--- src/rtl/sram_port_arbiter_pkg.sv ---
// Shared types and constants for the I/D single-port SRAM arbiter and its memory model.
package sram_port_arbiter_pkg;

  localparam int unsigned STARVE_CNT_W = 4;
  localparam int unsigned ADDR_W_DEF   = 32;
  localparam int unsigned DATA_W_DEF   = 32;

  typedef enum logic {
    OWN_I = 1'b0,
    OWN_D = 1'b1
  } arb_owner_e;

  typedef enum logic {
    PRIO_D = 1'b0,
    PRIO_I = 1'b1
  } prio_state_e;

  typedef struct packed {
    logic                      en;
    logic [DATA_W_DEF/8-1:0]   we;
    logic [ADDR_W_DEF-1:0]     addr;
    logic [DATA_W_DEF-1:0]     wdata;
  } sram_req_t;

endpackage

--- src/rtl/arb_starve_ctr.sv ---
// Starvation guard: counts denied fetch cycles and promotes the fetch port once the limit is hit.
module arb_starve_ctr
  import sram_port_arbiter_pkg::*;
#(
  parameter int unsigned STARVE_MAX = 4
) (
  input  logic clk,
  input  logic reset,
  input  logic i_req,
  input  logic i_gnt,
  output logic prio_i,
  output logic starve_evt
);

  localparam logic [STARVE_CNT_W-1:0] MAX_C = STARVE_CNT_W'(STARVE_MAX);

  prio_state_e               state_q, state_d;
  logic [STARVE_CNT_W-1:0]   cnt_q, cnt_d;
  logic                      evt_q, evt_d;

  // evt_d is the promote condition one cycle early, so the registered pulse lines up with the transition
  always_comb begin
    state_d = state_q;
    cnt_d   = cnt_q;
    evt_d   = 1'b0;
    if (i_req && !i_gnt) begin
      cnt_d = (cnt_q >= MAX_C) ? MAX_C : cnt_q + STARVE_CNT_W'(1);
    end else begin
      cnt_d = '0;
    end
    case (state_q)
      PRIO_D:  if (cnt_q >= MAX_C) state_d = PRIO_I;
      PRIO_I:  if (i_gnt || !i_req) state_d = PRIO_D;
      default: state_d = PRIO_D;
    endcase
    evt_d = (state_d == PRIO_D) && (cnt_d >= MAX_C);
  end

  always_ff @(posedge clk) begin
    if (reset) begin
      state_q <= PRIO_D;
      cnt_q   <= '0;
      evt_q   <= 1'b0;
    end else begin
      state_q <= state_d;
      cnt_q   <= cnt_d;
      evt_q   <= evt_d;
    end
  end

  assign prio_i     = (state_q == PRIO_I);
  assign starve_evt = evt_q;

endmodule

--- src/rtl/sram_port_arbiter.sv ---
// Shares one 1-cycle-latency single-port SRAM between the fetch (I) and load/store (D) ports.
module sram_port_arbiter
  import sram_port_arbiter_pkg::*;
#(
  parameter int unsigned ADDR_W     = 32,
  parameter int unsigned DATA_W     = 32,
  parameter int unsigned STARVE_MAX = 4
) (
  input  logic                  clk,
  input  logic                  reset,
  input  logic                  i_req,
  input  logic [ADDR_W-1:0]     i_addr,
  input  logic                  i_flush,
  output logic                  i_gnt,
  output logic                  i_rvalid,
  output logic [DATA_W-1:0]     i_rdata,
  input  logic                  d_req,
  input  logic [DATA_W/8-1:0]   d_we,
  input  logic [ADDR_W-1:0]     d_addr,
  input  logic [DATA_W-1:0]     d_wdata,
  output logic                  d_gnt,
  output logic                  d_rvalid,
  output logic [DATA_W-1:0]     d_rdata,
  output logic                  sram_en,
  output logic [DATA_W/8-1:0]   sram_we,
  output logic [ADDR_W-1:0]     sram_addr,
  output logic [DATA_W-1:0]     sram_wdata,
  input  logic [DATA_W-1:0]     sram_rdata,
  output logic                  starve_evt
);

  logic        prio_i;
  logic        evt;
  logic        i_gnt_c, d_gnt_c;
  logic        rsp_v_q, rsp_v_d;
  arb_owner_e  rsp_own_q, rsp_own_d;

  arb_starve_ctr #(
    .STARVE_MAX (STARVE_MAX)
  ) u_starve (
    .clk        (clk),
    .reset      (reset),
    .i_req      (i_req),
    .i_gnt      (i_gnt_c),
    .prio_i     (prio_i),
    .starve_evt (evt)
  );

  // Grants are held off during reset so requests waiting through reset start cleanly afterwards
  always_comb begin
    i_gnt_c = 1'b0;
    d_gnt_c = 1'b0;
    if (!reset) begin
      if (i_req && d_req) begin
        i_gnt_c = prio_i;
        d_gnt_c = !prio_i;
      end else begin
        i_gnt_c = i_req;
        d_gnt_c = d_req;
      end
    end
  end

  always_comb begin
    sram_en    = 1'b0;
    sram_we    = '0;
    sram_addr  = '0;
    sram_wdata = '0;
    if (d_gnt_c) begin
      sram_en    = 1'b1;
      sram_we    = d_we;
      sram_addr  = d_addr;
      sram_wdata = d_wdata;
    end else if (i_gnt_c) begin
      sram_en    = 1'b1;
      sram_addr  = i_addr;
    end
  end

  always_comb begin
    rsp_v_d   = i_gnt_c || (d_gnt_c && (d_we == '0));
    rsp_own_d = d_gnt_c ? OWN_D : OWN_I;
  end

  always_ff @(posedge clk) begin
    if (reset) begin
      rsp_v_q   <= 1'b0;
      rsp_own_q <= OWN_I;
    end else begin
      rsp_v_q   <= rsp_v_d;
      rsp_own_q <= rsp_own_d;
    end
  end

  // A response in flight when reset hits is dropped, and a flush only suppresses the fetch side
  assign i_gnt      = i_gnt_c;
  assign d_gnt      = d_gnt_c;
  assign i_rvalid   = rsp_v_q && (rsp_own_q == OWN_I) && !i_flush && !reset;
  assign d_rvalid   = rsp_v_q && (rsp_own_q == OWN_D) && !reset;
  assign i_rdata    = i_rvalid ? sram_rdata : '0;
  assign d_rdata    = d_rvalid ? sram_rdata : '0;
  assign starve_evt = evt && !reset;

endmodule

--- config.mk ---
export PLATFORM = asap7
export DESIGN_NAME = sram_port_arbiter
export DESIGN_NICKNAME = d
export VERILOG_FILES = /design/src/rtl/sram_port_arbiter_pkg.sv /design/src/rtl/arb_starve_ctr.sv /design/src/rtl/sram_port_arbiter.sv
export SDC_FILE = /design/constraint.sdc
export NUM_CORES = 1
export LEC_CHECK = 0
export BUFFER_PORTS_ARGS = -buffer_cell BUFx2_ASAP7_75t_R
export CORE_MARGIN = 2.5
export CORE_UTILIZATION = 31
export CORNER = BC
export CTS_CLUSTER_DIAMETER = 40
export DETAILED_ROUTE_END_ITERATION = 16
export GPL_ROUTABILITY_DRIVEN = 0
export PLACE_DENSITY = 0.93
export SLEW_MARGIN = 10
export SYNTH_ARGS = -nofsm -noshare
export SYNTH_HDL_FRONTEND = slang
export SYNTH_SLANG_ARGS = --single-unit
--- constraint.sdc ---
# times in ps, capacitances in fF
create_clock -name clk -period 355 [get_ports clk]
set_clock_uncertainty 15 [all_clocks]
set_input_delay 53.25 -clock clk [delete_from_list [all_inputs] [get_ports clk]]
set_output_delay 53.25 -clock clk [all_outputs]
set_load 0.5 [all_outputs]
==> Implementation_results.wiki <==
{| class="wikitable"
! Metric !! Value
|-
| Final Setup Violations || 0
|-
| CP peak stage delay || 51 ps
|-
| Class of the worst hold path || primary input to flip-flop
|-
| Portion of synthesized cell area occupied by the leading cell type || 0.480
|-
| Most common cell after layout, fill and taps aside || BUFx2_ASAP7_75t_R
|-
| Post-synthesis register bit count || 7
|-
| Nature of the critical path endpoint || primary output
|-
| Most frequent cells in the layout || BUFx2_ASAP7_75t_R (278), AND2x2_ASAP7_75t_R (102), AO22x1_ASAP7_75t_R (32)
|-
| Min Hold Slack || 30.0 ps
|-
| Per-cell routed wire length || 2.85 um
|-
| Sinks on the clock net || 7
|-
| Number of buffers between clock root and the deepest sink || 2
|-
| Final HPWL DP || 1340 um
|-
| Hold-fix buffers at CTS || 0
|-
| Wire length of the first global-routing pass || 1950 um
|-
| Total number of H-tree levels || 1
|-
| Wirelength, routed || 1430 um
|-
| Global-route congestion overflow total || 0
|-
| Distinct cell type count of the synthesized netlist || 18
|-
| Async set-or-reset flop fraction in the synthesized netlist || 0
|-
| Post-CTS setup repair buffer count || 0
|-
| Antenna Cells || 0
|-
| Routed via count divided by cell count || 5.87
|-
| Total area of multi-input combinational cells || 14.8 um2
|-
| Biggest area consumer among synthesized cells || AND2x2_ASAP7_75t_R
|-
| Number of vias in the routed layout || 2940
|-
| Count of cells resized by post-cts repair || 0
|-
| Leak Pwr || 27.2 nW
|-
| CP Max Fanout || 43
|-
| Reg clk slew, reported paths || 11 ps
|-
| Standard-cell row count || 27
|-
| Clock tree root buffer cell || BUFx2_ASAP7_75t_R
|-
| Critical-path cell with the highest stage delay || OA211x2_ASAP7_75t_R
|-
| Worst supply voltage drop on vdd || 0.927 mV
|-
| Sequential element share of the synthesized area || 0.110
|-
| Number of port buffers || 274
|-
| Most area-consuming cells after synthesis || AND2x2_ASAP7_75t_R (48%), AO22x1_ASAP7_75t_R (23%), DFFHQNx1_ASAP7_75t_R (11%)
|-
| Die area || 162 um2
|-
| Share of the core filled with cells || 0.706
|-
| Number of fill cells || 298
|-
| Drt drc || 0
|-
| Ordered list of cells on the worst path || BUFx2 -> INVx3 -> OA211x2 -> BUFx6f -> AO22x1 -> BUFx2
|-
| Max Slew Vio Count || 0
|-
| Measured slew at the worst slew-check pin || 63.2 ps
|-
| Post-synthesis average cell area || 0.103 um2
|-
| Via count of the first global-routing pass || 2811
|-
| Overall routing resource usage || 0.0999
|-
| Setup repair after global routing missed its margin || no
|-
| Register Area || 2.04 um2
|-
| Die W || 12.7 um
|-
| Count of non-filler cells in the finished layout || 501
|-
| Arrival @ worst endpoint || 215 ps
|-
| Starting utilization of the core area || 0.333
|-
| Ratio of final minimum period to clock period || 0.797
|-
| Boundary Pins || 275
|-
| Synth-to-layout area growth || 112%
|-
| Die outline height || 12.7 um
|-
| Iteration-0 DRC Markers || 57
|-
| Net count after synthesis || 318
|-
| Pre-antenna DRT Iters || 4
|-
| Cell type with the highest occurrence count on the critical path || BUFx2_ASAP7_75t_R
|-
| TritonCTS clock tree || done
|-
| Count of mapped cells out of synthesis || 181
|-
| Synth warn || 1
|-
| Net count reported at finish || 585
|-
| Power per standard cell area || 3480 nW/um2
|-
| Pin count of the biggest net entering global routing || 44
|-
| Fraction of layout cells with a size suffix above 1 || 0.872
|-
| Flip-flop cell with the highest count after synthesis || DFFHQNx1_ASAP7_75t_R
|-
| Final hold violations || 0
|-
| Number of clock buffers inserted by TritonCTS || 3
|-
| Total negative slack || 0 ps
|-
| Insertion delay to the later sink of the worst-skew pair || 28 ps
|-
| Tightest slew margin relative to the limit || 0.802
|-
| Placeable core region || 55.9 um2
|-
| Post-synth design cell area || 18.6 um2
|-
| Required time of the critical path || 287 ps
|-
| Run status || complete, no violations
|-
| Post-route standard cell area excluding fillers || 39.5 um2
|-
| Antenna-violating nets left || 0
|-
| Launching element type of the critical path || primary input
|-
| Highest achievable clock rate || 3.53 GHz
|-
| Max-capacitance violation count || 0
|-
| Category of the critical setup timing path || primary input to primary output
|-
| Post-layout minimum cycle time || 283 ps
|-
| Placed Area || 39.2 um2
|-
| Number of placed instances, taps included || 497
|}
-- logic make-up after synthesis --
kind of cell / Yosys count / share of synthesized area
xor gates and xnor gates: 1 / 0.00862
and+or+nand+nor: 110 / 0.522
DFF: 7 / 0.110
buffers and inverters: 25 / 0.0964
AOI/OAI and AO/OA: 38 / 0.263
-- through the flow --
step	total power, mW	setup WS [ps]
floorplan	0.0567	150
CTS	0.138	80.7
finish	0.137	72.1
detailed placement	0.112	80.3
global route	0.143	70.6
global placement	0.111	83.7
-- where the power goes --
group / switching, mW / internal (mW) / leakage (nW)
logic: 0.0279 / 0.0526 / 25.9
registers: 0.000341 / 0.0304 / 1.15
clock network: 0.0112 / 0.0148 / 0.174
-- registers in the layout, summed over array words and instances (netlist names) --
signal               flops
rsp_v_q                  1
u_starve.cnt_q           3
rsp_own_q                1
u_starve.starve_evt      1
u_starve.prio_i          1
-- path summary, 6_finish.rpt --
| path | cells past startpoint | slack, ps | endpoint | startpoint |
|---|---|---|---|---|
| max | 6 | 72 | sram_addr[10] | reset |
| min | 2 | 30 | u_starve.cnt_q[2] | i_req |
| max reg2reg | 3 | 218 | rsp_v_q | u_starve.prio_i |
| min reg2reg | 1 | 31 | u_starve.cnt_q[0] | u_starve.cnt_q[0] |
-- synth_stat cells, types with 2 or more instances --
master,count
AND2x2_ASAP7_75t_R,102
AND3x1_ASAP7_75t_R,3
AND5x1_ASAP7_75t_R,2
AO22x1_ASAP7_75t_R,32
BUFx2_ASAP7_75t_R,10
BUFx3_ASAP7_75t_R,4
BUFx6f_ASAP7_75t_R,2
DFFHQNx1_ASAP7_75t_R,7
INVx1_ASAP7_75t_R,8
OA211x2_ASAP7_75t_R,2
OA21x2_ASAP7_75t_R,2
-- per-layer routing --
metal	vias up	routed length (um)	global-route usage
M1	1135	-	-
M2	1279	310	0.130
M3	372	495	0.157
M4	154	405	0.141
M5	0	218	0.0821
M6	0	0	0
M7	-	0	0
-- critical path, delay by kind of cell --
family | cells | cell delay [ps]
AO/OA/AOI/OAI | 2 | 76
buffers and inverters | 4 | 69
-- final cells by class --
| class | instances | share of cell area |
|---|---|---|
| Timing Repair Buffer | 278 | 0.516 |
| Multi-Input combinational cell | 149 | 0.374 |
| Sequential cell | 7 | 0.0517 |
| Tap cell | 54 | 0.0399 |
| Inverter | 9 | 0.0107 |
| Clock buffer | 4 | 0.00739 |
Note: power is estimated with default switching activity, not from simulation.
